File: src/rtl/avalon_mon_pkg.sv
// Shared types, error indices and small helpers for the passive Avalon bus monitor.
package avalon_mon_pkg;

  typedef enum logic [2:0] {
    MODE_WAITREQ    = 3'd0,
    MODE_FIXED_WAIT = 3'd1,
    MODE_PIPE_VAR   = 3'd2,
    MODE_PIPE_FIXED = 3'd3,
    MODE_BURST      = 3'd4
  } avalon_mode_e;

  localparam int E0 = 0;
  localparam int E1 = 1;
  localparam int E2 = 2;
  localparam int E3 = 3;
  localparam int E4 = 4;
  localparam int NUM_ERR = 5;

  typedef enum logic {
    ST_IDLE   = 1'b0,
    ST_WBURST = 1'b1
  } burst_state_e;

  function automatic bit mode_is(input int mode, input avalon_mode_e m);
    return mode == int'(m);
  endfunction

  function automatic bit mode_tracks_pending(input int mode);
    return (mode >= int'(MODE_PIPE_VAR)) && (mode <= int'(MODE_BURST));
  endfunction

  // Returns {violation, next hold count}; a count of zero means no request in flight.
  function automatic logic [8:0] hold_step(input logic req, input logic addr_chg,
                                           input logic [7:0] cnt, input logic [7:0] hold_len);
    logic       viol;
    logic [7:0] nxt;
    viol = (cnt != 8'd0) && (!req || addr_chg);
    nxt  = (viol ? 8'd0 : cnt) + 8'd1;
    if (!req || (nxt >= hold_len)) begin
      return {viol, 8'd0};
    end else begin
      return {viol, nxt};
    end
  endfunction

endpackage

File: src/rtl/avalon_pending_tracker.sv
// Outstanding read-beat accounting: pending count, underflow, overflow and
// fixed-latency strobe checking.
module avalon_pending_tracker
  import avalon_mon_pkg::*;
#(
  parameter int AVALONMODE = 2,
  parameter int FIXEDDELAY = 2,
  parameter int MAXPENDING = 8,
  parameter int PW         = $clog2(MAXPENDING + 1)
) (
  input  logic          clk,
  input  logic          rst,
  input  logic          rd_acc_i,
  input  logic [7:0]    add_i,
  input  logic          rdv_i,
  output logic [PW-1:0] pending_o,
  output logic          e2_o,
  output logic          e3_o,
  output logic          e4_o
);

  localparam bit ENABLE = mode_tracks_pending(AVALONMODE);
  localparam bit FIXED  = mode_is(AVALONMODE, MODE_PIPE_FIXED);
  localparam int SW     = PW + 9;

  logic [PW-1:0]         pending_q, pending_d;
  logic [FIXEDDELAY-1:0] shift_q, shift_d;
  logic [SW-1:0]         net_s;

  // Net pending change, saturation, and the per-read expected-strobe history.
  always_comb begin
    net_s = SW'(pending_q) + (rd_acc_i ? SW'(add_i) : '0);
    if (rdv_i && (pending_q != '0)) begin
      net_s = net_s - SW'(1'b1);
    end else begin
      net_s = net_s;
    end
    e2_o = ENABLE && rdv_i && (pending_q == '0);
    e4_o = ENABLE && (net_s > SW'(MAXPENDING));
    if (!ENABLE) begin
      pending_d = '0;
    end else if (e4_o) begin
      pending_d = PW'(MAXPENDING);
    end else begin
      pending_d = PW'(net_s);
    end
    if (FIXED) begin
      shift_d = (shift_q << 1) | FIXEDDELAY'(rd_acc_i);
    end else begin
      shift_d = '0;
    end
    e3_o = FIXED && (rdv_i != shift_q[FIXEDDELAY-1]);
  end

  // Tracker state registers.
  always_ff @(posedge clk) begin
    if (rst) begin
      pending_q <= '0;
      shift_q   <= '0;
    end else begin
      pending_q <= pending_d;
      shift_q   <= shift_d;
    end
  end

  assign pending_o = pending_q;

endmodule

File: src/rtl/avalon_monitor.sv
// Passive Avalon-MM protocol monitor: sticky error flags E0..E4, a saturating
// violation-cycle counter, read-beat accounting and write-burst tracking.
module avalon_monitor
  import avalon_mon_pkg::*;
#(
  parameter int AVALONMODE  = 0,
  parameter int NBDATABYTES = 2,
  parameter int NBADDRBITS  = 8,
  parameter int WRITEDELAY  = 2,
  parameter int READDELAY   = 1,
  parameter int FIXEDDELAY  = 2,
  parameter int MAXPENDING  = 8,
  parameter int CNTWIDTH    = 16
) (
  input  logic                               clk,
  input  logic                               rst,
  input  logic [NBADDRBITS-1:0]              address,
  input  logic [NBDATABYTES-1:0]             byteenable,
  input  logic [8*NBDATABYTES-1:0]           readdata,
  input  logic [8*NBDATABYTES-1:0]           writedata,
  input  logic                               read,
  input  logic                               write,
  input  logic                               waitrequest,
  input  logic                               readdatavalid,
  input  logic [7:0]                         burstcount,
  input  logic                               beginbursttransfer,
  input  logic                               clear_i,
  output logic [4:0]                         err_o,
  output logic [CNTWIDTH-1:0]                err_count_o,
  output logic [$clog2(MAXPENDING+1)-1:0]    pending_o,
  output logic [7:0]                         burst_remaining_o
);

  localparam int         PW            = $clog2(MAXPENDING + 1);
  localparam int         DW            = 8 * NBDATABYTES;
  localparam bit         IS_FIXED_WAIT = mode_is(AVALONMODE, MODE_FIXED_WAIT);
  localparam bit         IS_BURST      = mode_is(AVALONMODE, MODE_BURST);
  localparam logic [7:0] RD_HOLD       = 8'(READDELAY + 1);
  localparam logic [7:0] WR_HOLD       = 8'(WRITEDELAY + 1);

  logic                   rd_acc_s, wr_acc_s, e1_stall_s;
  logic                   prev_stall_q, prev_stall_d;
  logic                   prev_read_q, prev_read_d;
  logic                   prev_write_q, prev_write_d;
  logic [NBADDRBITS-1:0]  prev_address_q, prev_address_d;
  logic [NBDATABYTES-1:0] prev_byteenable_q, prev_byteenable_d;
  logic [DW-1:0]          prev_writedata_q, prev_writedata_d;
  logic [7:0]             prev_burstcount_q, prev_burstcount_d;
  logic [7:0]             rd_hold_q, rd_hold_d, wr_hold_q, wr_hold_d;
  logic [NBADDRBITS-1:0]  rd_addr_q, rd_addr_d, wr_addr_q, wr_addr_d;
  logic [8:0]             rd_step_s, wr_step_s;
  burst_state_e           state_q, state_d;
  logic [7:0]             remaining_q, remaining_d;
  logic                   burst_err_s, e2_s, e3_s, e4_pend_s;
  logic [NUM_ERR-1:0]     err_now_s, err_q, err_d;
  logic [CNTWIDTH-1:0]    count_q, count_d;
  logic                   unused_readdata;

  assign unused_readdata = ^readdata;

  // Handshake decode and the previous-cycle snapshot used by the stall-stability check.
  always_comb begin
    rd_acc_s          = read & ~waitrequest;
    wr_acc_s          = write & ~waitrequest;
    prev_stall_d      = (read | write) & waitrequest;
    prev_read_d       = read;
    prev_write_d      = write;
    prev_address_d    = address;
    prev_byteenable_d = byteenable;
    prev_writedata_d  = writedata;
    prev_burstcount_d = burstcount;
    e1_stall_s = prev_stall_q &&
                 ((read != prev_read_q) || (write != prev_write_q) ||
                  (address != prev_address_q) || (byteenable != prev_byteenable_q) ||
                  (writedata != prev_writedata_q) || (burstcount != prev_burstcount_q));
  end

  // Fixed-wait mode: a request must hold its address for the whole wait window.
  always_comb begin
    rd_step_s = hold_step(read, address != rd_addr_q, rd_hold_q, RD_HOLD);
    wr_step_s = hold_step(write, address != wr_addr_q, wr_hold_q, WR_HOLD);
    if (IS_FIXED_WAIT) begin
      rd_hold_d = rd_step_s[7:0];
      wr_hold_d = wr_step_s[7:0];
      rd_addr_d = read ? address : rd_addr_q;
      wr_addr_d = write ? address : wr_addr_q;
    end else begin
      rd_hold_d = 8'd0;
      wr_hold_d = 8'd0;
      rd_addr_d = '0;
      wr_addr_d = '0;
    end
  end

  // Write-burst tracking: beat countdown and reads that intrude on a burst.
  always_comb begin
    state_d     = state_q;
    remaining_d = remaining_q;
    burst_err_s = 1'b0;
    if (IS_BURST) begin
      case (state_q)
        ST_IDLE: begin
          if (wr_acc_s && beginbursttransfer) begin
            if (burstcount == 8'd0) begin
              burst_err_s = 1'b1;
            end else if (burstcount == 8'd1) begin
              remaining_d = 8'd0;
            end else begin
              state_d     = ST_WBURST;
              remaining_d = burstcount - 8'd1;
            end
          end else begin
            remaining_d = 8'd0;
          end
        end
        ST_WBURST: begin
          burst_err_s = rd_acc_s;
          if (wr_acc_s) begin
            remaining_d = remaining_q - 8'd1;
            state_d     = (remaining_q == 8'd1) ? ST_IDLE : ST_WBURST;
          end else begin
            remaining_d = remaining_q;
          end
        end
        default: begin
          state_d     = ST_IDLE;
          remaining_d = 8'd0;
        end
      endcase
    end else begin
      state_d     = ST_IDLE;
      remaining_d = 8'd0;
    end
  end

  avalon_pending_tracker #(
    .AVALONMODE (AVALONMODE),
    .FIXEDDELAY (FIXEDDELAY),
    .MAXPENDING (MAXPENDING),
    .PW         (PW)
  ) u_pending (
    .clk       (clk),
    .rst       (rst),
    .rd_acc_i  (rd_acc_s),
    .add_i     (IS_BURST ? burstcount : 8'd1),
    .rdv_i     (readdatavalid),
    .pending_o (pending_o),
    .e2_o      (e2_s),
    .e3_o      (e3_s),
    .e4_o      (e4_pend_s)
  );

  // Collect this cycle's violations; a same-cycle violation outranks clear_i.
  always_comb begin
    err_now_s     = '0;
    err_now_s[E0] = read & write;
    if (IS_FIXED_WAIT) begin
      err_now_s[E1] = rd_step_s[8] | wr_step_s[8];
    end else begin
      err_now_s[E1] = e1_stall_s;
    end
    err_now_s[E2] = e2_s;
    err_now_s[E3] = e3_s;
    err_now_s[E4] = e4_pend_s | burst_err_s;
    if (clear_i) begin
      err_d   = err_now_s;
      count_d = (err_now_s != '0) ? CNTWIDTH'(1'b1) : '0;
    end else if ((err_now_s != '0) && (count_q != {CNTWIDTH{1'b1}})) begin
      err_d   = err_q | err_now_s;
      count_d = count_q + CNTWIDTH'(1'b1);
    end else begin
      err_d   = err_q | err_now_s;
      count_d = count_q;
    end
  end

  // Monitor state registers.
  always_ff @(posedge clk) begin
    if (rst) begin
      prev_stall_q      <= 1'b0;
      prev_read_q       <= 1'b0;
      prev_write_q      <= 1'b0;
      prev_address_q    <= '0;
      prev_byteenable_q <= '0;
      prev_writedata_q  <= '0;
      prev_burstcount_q <= 8'd0;
      rd_hold_q         <= 8'd0;
      wr_hold_q         <= 8'd0;
      rd_addr_q         <= '0;
      wr_addr_q         <= '0;
      state_q           <= ST_IDLE;
      remaining_q       <= 8'd0;
      err_q             <= '0;
      count_q           <= '0;
    end else begin
      prev_stall_q      <= prev_stall_d;
      prev_read_q       <= prev_read_d;
      prev_write_q      <= prev_write_d;
      prev_address_q    <= prev_address_d;
      prev_byteenable_q <= prev_byteenable_d;
      prev_writedata_q  <= prev_writedata_d;
      prev_burstcount_q <= prev_burstcount_d;
      rd_hold_q         <= rd_hold_d;
      wr_hold_q         <= wr_hold_d;
      rd_addr_q         <= rd_addr_d;
      wr_addr_q         <= wr_addr_d;
      state_q           <= state_d;
      remaining_q       <= remaining_d;
      err_q             <= err_d;
      count_q           <= count_d;
    end
  end

  assign err_o             = err_q;
  assign err_count_o       = count_q;
  assign burst_remaining_o = remaining_q;

endmodule

File: config.mk
export PLATFORM = ihp-sg13g2
export DESIGN_NAME = avalon_monitor
export DESIGN_NICKNAME = d
export VERILOG_FILES = /design/src/rtl/avalon_mon_pkg.sv /design/src/rtl/avalon_pending_tracker.sv /design/src/rtl/avalon_monitor.sv
export SDC_FILE = /design/constraint.sdc
export NUM_CORES = 1
export LEC_CHECK = 0
export BUFFER_PORTS_ARGS = -buffer_cell sg13g2_buf_2
export CAP_MARGIN = 20
export CORE_UTILIZATION = 52
export DETAILED_ROUTE_END_ITERATION = 16
export GPL_ROUTABILITY_DRIVEN = 0
export PLACE_DENSITY = 0.82
export SLEW_MARGIN = 0
export SYNTH_ARGS = -nofsm -noshare
export SYNTH_HDL_FRONTEND = slang
export SYNTH_SLANG_ARGS = --single-unit
File: constraint.sdc
create_clock -name clk -period 2 [get_ports clk]
set_clock_uncertainty 0.2 [all_clocks]
set_input_delay 0.1 -clock clk [delete_from_list [all_inputs] [get_ports clk]]
set_output_delay 0.1 -clock clk [all_outputs]
set_load 0.05 [all_outputs]
==> results of run 1 <==
==> through the flow <==
| stage | util | power [mW] | cells | worst slack [ps] | instance area, um2 |
|---|---|---|---|---|---|
| after floorplan | - | 1.68 | 327 | 455 | 5370 |
| after global placement | 0.632 | 1.72 | 371 | 331 | 5760 |
| after detailed placement | 0.632 | 1.73 | 371 | 286 | 5760 |
| after CTS | 0.725 | 2.16 | 425 | 166 | 6610 |
| after global routing | 0.727 | 2.23 | 427 | 69.5 | 6630 |
| final | 0.727 | 2.16 | 427 | 166 | 6630 |
==> synth_stat cells (all sizes together) (6+ instances only) <==
| master | instances |
|---|---|
| a21oi | 7 |
| nor2b | 38 |
| nand4 | 17 |
| nor2 | 14 |
| nand3 | 10 |
| buf | 24 |
| and2 | 14 |
| inv | 6 |
| xnor2 | 36 |
| mux2 | 9 |
| dfrbpq | 55 |
==> flip-flops by register name, summed over array words and instances, names as in the netlist <==
| register | count |
|---|---|
| err_count_o | 16 |
| prev_burstcount_q | 8 |
| prev_address_q | 8 |
| prev_write_q | 1 |
| prev_read_q | 1 |
| prev_writedata_q | 16 |
| err_o | 2 |
| prev_stall_q | 1 |
| prev_byteenable_q | 2 |
==> final cells by class <==
| class | count | area (um2) | share of cell area |
|---|---|---|---|
| tie cells | 70 | 508 | 0.0766 |
| multi-input cells | 172 | 1930 | 0.290 |
| clock buffers | 9 | 131 | 0.0197 |
| repair buffers | 114 | 1330 | 0.201 |
| clock inverters | 1 | 5.44 | 0.000821 |
| flip-flops and latches | 55 | 2690 | 0.406 |
| inverters | 6 | 32.7 | 0.00493 |
==> repair_timing <==
action,4_1_cts,5_1_grt
endpoints found under the hold margin,43,0
setup buffers,0,2
setup endpoints to repair,0,6
hold buffers,44,0
==> cells by family after synthesis <==
kind of cell | synth area share
flops | 0.552
simple gates | 0.226
mux | 0.0335
other cells | 0.00297
buf+inv | 0.0506
compound gates | 0.0279
xor+xnor | 0.107
==> routing by layer <==
metal | wire, um | share of wire | up-vias
Metal3 | 3290 | 0.36 | 31
Metal4 | 206 | 0.023 | 0
Metal2 | 5630 | 0.62 | 904
Metal5 | 0 | 0 | -
Metal1 | - | - | 1164
==> power groups by stage <==
stage               registers, mW  logic, mW  clock network, mW
floorplan                    1.56      0.121                  0
global placement             1.55      0.168                  0
detailed placement           1.55      0.172                  0
CTS                          1.53      0.226              0.403
global route                 1.53      0.253              0.441
finish                       1.53      0.232              0.391
==> worst max-delay path, delay by kind of cell <==
family / cells / cell delay, ps
and+or+nand+nor: 4 / 650
muxes: 1 / 170
xor gates and xnor gates: 1 / 100
buffers and inverters: 4 / 740
==> worst max path at each step <==
stage	startpoint	to	slack, ps	cells past startpoint
after floorplan	err_count_o[7]	err_count_o[9]	460	6
after CTS	read	err_count_o[6]	170	9
final	writedata[8]	err_count_o[4]	170	10
after global placement	read	err_count_o[6]	330	8
after detailed placement	burstcount[0]	err_count_o[6]	290	8
after global routing	writedata[8]	err_count_o[4]	70	10
==> results.py, run 1 <==
metrics = {
    "detailed_routing": {
        "post_drt_wl_per_cell_um": 21.4,
        "drc": 0,
        "drt_iter0_markers": 127,
        "routed_wl_mm": 9.12,
        "firstDrtPassIters": 4,
        "ant_nets": 0,
        "vias_per_cell": 4.92,
        "dr_total_vias": 2099,
    },
    "die": {
        "boundaryPins": 91,
        "start_util": 0.535,
        "die_y_um": 132,
        "well_tap_count": 0,
        "rows": 25,
        "dieArea_mm2": 0.0174,
        "dieWidth_um": 132,
        "coreArea_mm2": 0.00912,
    },
    "global_routing": {
        "grt.busiest_layer": "Metal2",
        "grt_max_degree": 9,
        "overflow": 0,
        "grtUsageTotal": 0.0741,
        "antenna_found_initial": 0,
        "grt_pass1_wl_mm": 14.4,
        "use_metal3": 0.0978,
        "grt_pass1_vias": 2182,
        "grt_use_metal2": 0.212,
        "use_metal4": 0.00217,
    },
    "clocking": {
        "cts_made_buffers": 9,
        "clkTransAtPathRegs_ps": 50,
        "clk_latency_ps": 230,
        "clockRootBuffer": "buf_4",
        "clock_sinks": 55,
        "htreeDepth": 3,
        "cts_tree": "done",
        "cts-resized-gates": 0,
        "clockBufferDepth": 2,
    },
    "worst_setup_path": {
        "r2r_slack_ps": 330,
        "reg2reg_depth": 8,
        "path_cells": "dlygate4sd3_1 -> buf_2 -> xnor2_1 -> nand4_1 -> nor4_2 -> nand4_1 -> buf_2 -> buf_1 -> nand3_1 -> mux2_1",
        "critPathCaptureType": "register",
        "critPathRequiredTime_ps": 1910,
        "cp.arrival_ps": 1750,
        "r2r_end": "err_count_o[4]",
        "slowest_delay_ps": 380,
        "cp-start-kind": "input pin",
        "cp_slowest_cell": "dlygate4sd3_1",
        "crit_type": "input pin to register",
        "regToRegStartpoint": "prev_writedata_q[8]",
        "path_max_fanout": 8,
    },
    "timing": {
        "maxSlewViolCount": 0,
        "min_period_ps": 1830,
        "tightest_slew_ps": 276,
        "drv_fanout": 0,
        "max_freq_ghz": 0.545,
        "finalSetupTns_ps": 0,
        "finalCritPeriodShare": 0.917,
        "hold_violations": 0,
        "rsz0062_at_grt": "false",
        "holdWs_ps": 119,
        "setup_viol": 0,
        "slew_headroom": 0.890,
    },
    "power": {
        "ir_drop_mv": 2.72,
        "p_sw_mw": 0.350,
        "p_leak_nw": 205,
        "p_int_mw": 1.81,
        "switching_share": 0.162,
        "pwr-share-comb": 0.108,
        "power.share.clock": 0.181,
        "seq_power_share": 0.711,
        "pwr_density_cell_mw_per_mm2": 325,
    },
    "yosys": {
        "yosys_warnings": 1,
        "synth_seq_area_share": 0.552,
        "ys_types": 26,
        "synth_ff_type": "dfrbpq_1",
        "synth_area_mm2": 0.00488,
        "synth.top_cell.area_share": 0.552,
        "synthTopCellsByArea": "dfrbpq_1, xnor2_1, nor2b_1",
        "synth_seq_cells": 55,
        "yosys.area.top_type": "dfrbpq_1",
        "synthCells": 259,
        "synth.avg_cell_area_um2": 18.8,
    },
    "min_path": {
        "hold_start": "prev_stall_q",
        "hold_path_end": "err_o[1]",
        "min_path_type": "register to register",
        "min_path_cells": 2,
    },
    "final_layout": {
        "final_cell_mix": "buf_2, dfrbpq_1, tiehi",
        "final_nets": 486,
        "syn2layout_area_growth_pct": 35.8,
        "n_antenna_cell": 0,
        "fill_cells": 390,
        "drive_above_1_share": 0.169,
        "mostFrequentLayoutCell": "buf_2",
    },
    "placement": {
        "port_buffers": 57,
        "hpwl_mm": 6.63,
    },
    "job": {
        "max_cap_violations": 0,
    },
    "status": {
        "status": "finished clean",
    },
}
Note: power is estimated with default switching activity, not from simulation.
==> run 2, diff against run 1 <==
Settings changed: CORE_UTILIZATION 52 to 35, PLACE_DENSITY 0.82 to unset.
==> run 2 against run 1 <==
Cell count decreased by 1.4%; worst setup slack improved by 46 ps; sequential share of layout area increased by 0.52 points; hold slack got worse by 9.6 ps; wire length decreased by 5.1%; maximum frequency increased by 2.6%; core utilization decreased by 24 points; combinational power decreased by 3%; flip-flop and latch count unchanged; first-iteration DRC count increased by 11%; power decreased by 0.28%; critical path type unchanged.
==> results.py, run 2 (synthesized netlist as in run 1, its figures left out) <==
metrics = {
    "worst_setup_path": {
        "critPathCaptureType": "register",
        "cp-start-kind": "input pin",
        "cp.arrival_ps": 1710,
        "path_max_fanout": 8,
        "critPathRequiredTime_ps": 1920,
        "crit_type": "input pin to register",
    },
    "timing": {
        "drv_fanout": 0,
        "maxSlewViolCount": 0,
        "min_period_ps": 1790,
        "finalCritPeriodShare": 0.894,
        "rsz0062_at_grt": "false",
        "slew_headroom": 0.901,
        "max_freq_ghz": 0.559,
        "setup_viol": 0,
        "hold_violations": 0,
        "tightest_slew_ps": 248,
        "finalSetupTns_ps": 0,
    },
    "placement": {
        "hpwl_mm": 6.53,
        "port_buffers": 57,
    },
    "min_path": {
        "min_path_type": "register to register",
    },
    "die": {
        "start_util": 0.366,
        "rows": 30,
        "die_y_um": 153,
        "dieWidth_um": 153,
        "well_tap_count": 0,
        "boundaryPins": 91,
        "dieArea_mm2": 0.0234,
        "coreArea_mm2": 0.0133,
    },
    "power": {
        "ir_drop_mv": 2.77,
        "p_leak_nw": 463,
        "pwr_density_cell_mw_per_mm2": 329,
    },
    "global_routing": {
        "grt_pass1_vias": 2272,
        "grt_max_degree": 9,
        "antenna_found_initial": 0,
        "overflow": 0,
        "grt_pass1_wl_mm": 14.0,
        "grtUsageTotal": 0.0530,
    },
    "clocking": {
        "htreeDepth": 3,
        "cts_tree": "done",
        "clockRootBuffer": "buf_4",
        "clockBufferDepth": 2,
        "postCtsSetupRepairBufs": 0,
        "clk_latency_ps": 230,
        "cts-resized-gates": 0,
        "ctsHoldBuffers": 40,
        "clock_sinks": 55,
        "clkTransAtPathRegs_ps": 50,
        "cts_made_buffers": 9,
    },
    "detailed_routing": {
        "firstDrtPassIters": 4,
        "dr_total_vias": 2002,
        "post_drt_wl_per_cell_um": 20.6,
        "vias_per_cell": 4.76,
        "drt_iter0_markers": 141,
        "drc": 0,
        "routed_wl_mm": 8.66,
        "ant_nets": 0,
    },
    "final_layout": {
        "final_cell_mix": "buf_2, dfrbpq_1, tiehi",
        "fin_util": 0.491,
        "mostFrequentLayoutCell": "buf_2",
        "fill_cells": 752,
        "syn2layout_area_growth_pct": 34.1,
        "n_antenna_cell": 0,
        "final_nets": 480,
        "drive_above_1_share": 0.166,
    },
    "job": {
        "max_cap_violations": 0,
    },
    "status": {
        "status": "finished clean",
    },
}
run 2: cell count changes in the layout (fill, tap and decap cells not counted):
cell / delta
buf_2: -2
dlygate4sd3_1: -4
run 2: worst paths after layout:
| kind | from | end | cells past startpoint | slack, ps |
|---|---|---|---|---|
| worst min-delay path | err_o[0] | err_o[0] | 2 | 110 |
| worst max register to register | prev_burstcount_q[3] | err_count_o[9] | 7 | 350 |
| worst max-delay path | read | err_count_o[9] | 9 | 210 |
| worst min register to register | err_o[0] | err_o[0] | 2 | 110 |
run 2: worst max-delay path: stages:
cell and delay, ps:
dlygate4sd3_1 370, buf_2 90, xnor2_1 80, nand4_1 140, nor4_2 230, nand4_1 240, buf_1 200, nand4_1 90
mux2_1 160
run 2: routing by layer:
layer	routed length [um]	track usage	vias to the layer above
Metal2	5020	0.141	837
Metal5	0	0	-
Metal1	-	-	1151
Metal3	3590	0.0784	14
Metal4	50	0	0
run 2: area by class of cell:
type	count	area [um2]	share of cell area
clock inverter	1	5.44	0.000831
tie	70	508	0.0776
multi-input combinational	172	1930	0.294
timing repair buffer	108	1250	0.191
sequential	55	2690	0.412
clock buffer	9	131	0.0200
inverter	6	32.7	0.00499
run 2: report_power, final:
part / switching, mW / total (mW) / internal, mW
Clock: 0.225 / 0.393 / 0.168
Sequential: 0.0113 / 1.53 / 1.52
Combinational: 0.111 / 0.224 / 0.113
Total: 0.348 / 2.15 / 1.80
run 2: per-stage QoR:
| stage | std cells | area, um2 | worst slack [ps] | hold slack [ps] | total power, mW |
|---|---|---|---|---|---|
| final | 421 | 6550 | 212 | 109 | 2.15 |
| after global placement | 371 | 5760 | 354 | 55.0 | 1.72 |
| after detailed placement | 371 | 5760 | 347 | 60.1 | 1.73 |
| after CTS | 421 | 6550 | 217 | 113 | 2.17 |
| after floorplan | 327 | 5370 | 455 | -38.8 | 1.68 |
| after global routing | 421 | 6550 | 98.5 | 140 | 2.23 |
==> run 3, diff against run 2 <==
Settings changed: CELL_PAD_IN_SITES_DETAIL_PLACEMENT set to 0, CELL_PAD_IN_SITES_GLOBAL_PLACEMENT set to 2, CORE_UTILIZATION 35 to 34, CTS_CLUSTER_SIZE set to 7, PLACE_DENSITY_LB_ADDON set to 0.1.
==> run 3 against run 2 <==
Clock-buffer cell count stayed put; via count decreased by 0.80%; global-route usage shrank 0.32 points; sequential share of layout area fell by 0.19 points; flip-flop and latch count unchanged.
==> results.py, run 3 (synthesized netlist as in run 1, its figures left out) <==
metrics = {
    "timing": {
        "max_freq_ghz": 0.561,
        "finalCritPeriodShare": 0.891,
        "rsz0062_at_grt": "false",
        "drv_fanout": 0,
        "setup_viol": 0,
        "min_period_ps": 1780,
        "tightest_slew_ps": 278,
        "slew_headroom": 0.889,
        "maxSlewViolCount": 0,
        "finalSetupTns_ps": 0,
        "hold_violations": 0,
    },
    "detailed_routing": {
        "dr_wl_metal4_um": 10,
        "routed_wl_mm": 8.44,
        "drc": 0,
        "post_drt_wl_per_cell_um": 19.9,
        "drt_iter0_markers": 59,
        "dr_wl_metal3_mm": 3.62,
        "vias_per_cell": 4.68,
        "dr_total_vias": 1986,
        "ant_nets": 0,
        "highest_layer": "Metal4",
        "metal2_length_mm": 4.81,
        "firstDrtPassIters": 4,
    },
    "power": {
        "p_int_mw": 1.80,
        "ir_drop_mv": 3.07,
        "pwr-share-comb": 0.104,
        "seq_power_share": 0.710,
        "switching_share": 0.164,
        "pwr_density_cell_mw_per_mm2": 328,
        "p_sw_mw": 0.354,
        "power_mw": 2.16,
        "p_leak_nw": 500,
        "power.share.clock": 0.186,
    },
    "die": {
        "dieWidth_um": 155,
        "well_tap_count": 0,
        "boundaryPins": 91,
        "coreArea_mm2": 0.0140,
        "start_util": 0.348,
        "rows": 31,
        "die_y_um": 155,
        "dieArea_mm2": 0.0240,
    },
    "final_layout": {
        "final_cell_mix": "buf_2, dfrbpq_1, tiehi",
        "design_area_mm2": 0.00658,
        "fill_cells": 832,
        "drive_above_1_share": 0.165,
        "syn2layout_area_growth_pct": 34.8,
        "n_antenna_cell": 0,
        "mostFrequentLayoutCell": "buf_2",
        "regArea_mm2": 0.00269,
        "multiInputGateArea_mm2": 0.00193,
        "final_nets": 483,
    },
    "worst_setup_path": {
        "path_cells": "dlygate4sd3_1 -> buf_2 -> xnor2_1 -> nand4_1 -> nor4_2 -> nand4_1 -> buf_1 -> buf_1 -> nand3_1 -> mux2_1",
        "cp-start-kind": "input pin",
        "reg2reg_depth": 8,
        "r2r_end": "err_count_o[11]",
        "critPathCaptureType": "register",
        "cp_slowest_cell": "dlygate4sd3_1",
        "crit_path_end": "err_count_o[11]",
        "cp.arrival_ps": 1710,
        "r2r_slack_ps": 350,
        "critPathRequiredTime_ps": 1930,
        "cp-startpoint": "read",
        "slowest_delay_ps": 370,
        "path_max_fanout": 8,
        "crit_type": "input pin to register",
        "regToRegStartpoint": "prev_writedata_q[3]",
    },
    "clocking": {
        "postCtsSetupRepairBufs": 0,
        "clockRootBuffer": "buf_4",
        "htreeDepth": 3,
        "clockBufferDepth": 2,
        "clkTransAtPathRegs_ps": 50,
        "clk_latency_ps": 240,
        "clock_sinks": 55,
        "cts_made_buffers": 9,
        "cts_tree": "done",
    },
    "global_routing": {
        "overflow": 0,
        "grt_pass1_wl_mm": 13.5,
        "grt_max_degree": 9,
        "grt_pass1_vias": 2178,
        "grtUsageTotal": 0.0497,
        "antenna_found_initial": 0,
    },
    "placement": {
        "port_buffers": 57,
        "placedInstanceArea_mm2": 0.00577,
        "hpwl_mm": 6.59,
    },
    "job": {
        "max_cap_violations": 0,
    },
    "status": {
        "status": "finished clean",
    },
    "min_path": {
        "min_path_type": "register to register",
    },
}
==> run 3: layout make-up <==
class                   instances  share of cell area
clock inverters                 1            0.000828
clock buffers                   9              0.0199
tie cells                      70              0.0772
repair buffers                111               0.195
multi-input cells             172               0.293
inverters                       6             0.00497
flip-flops and latches         55               0.410
==> run 3: worst min-delay path by stage <==
stage | from | end | slack [ps] | cells after the start
floorplan | rst | prev_write_q | -40 | 1
CTS | err_o[0] | err_o[0] | 120 | 2
finish | err_o[0] | err_o[0] | 120 | 2
global route | err_o[0] | err_o[0] | 140 | 2
detailed placement | waitrequest | prev_stall_q | 60 | 2
global placement | address[2] | prev_address_q[2] | 70 | 2
==> run 3: through the flow <==
step | setup slack (ps) | utilization | hold WS (ps) | instances
final | 219 | 0.470 | 117 | 424
after CTS | 177 | 0.470 | 123 | 424
after global placement | 308 | 0.412 | 65.1 | 373
after floorplan | 455 | - | -38.8 | 327
after detailed placement | 305 | 0.412 | 63.9 | 373
after global routing | 43.6 | 0.470 | 140 | 424
==> run 3: worst max-delay path: cells and delay by family <==
kind                      cells  cell delay [ps]
xor gates and xnor gates      1               80
buffers and inverters         4              780
muxes                         1              160
and+or+nand+nor               4              590
==> run 3: repair_timing <==
item / CTS / global route
hold buffers: 41 / 0
endpoints found under the hold margin: 42 / 0
gates resized for setup: 0 / 0
==> run 3: power by group through the flow <==
stage	logic [mW]	clock network, mW	registers [mW]
final	0.224	0.401	1.53
after global routing	0.245	0.470	1.53
after CTS	0.224	0.433	1.53
after detailed placement	0.174	0	1.55
after global placement	0.173	0	1.55
after floorplan	0.121	0	1.56
==> run 3: metal layers <==
metal,track usage,vias up
Metal4,0,0
Metal3,0.0775,3
Metal2,0.127,826
Metal5,0,-
Metal1,-,1157
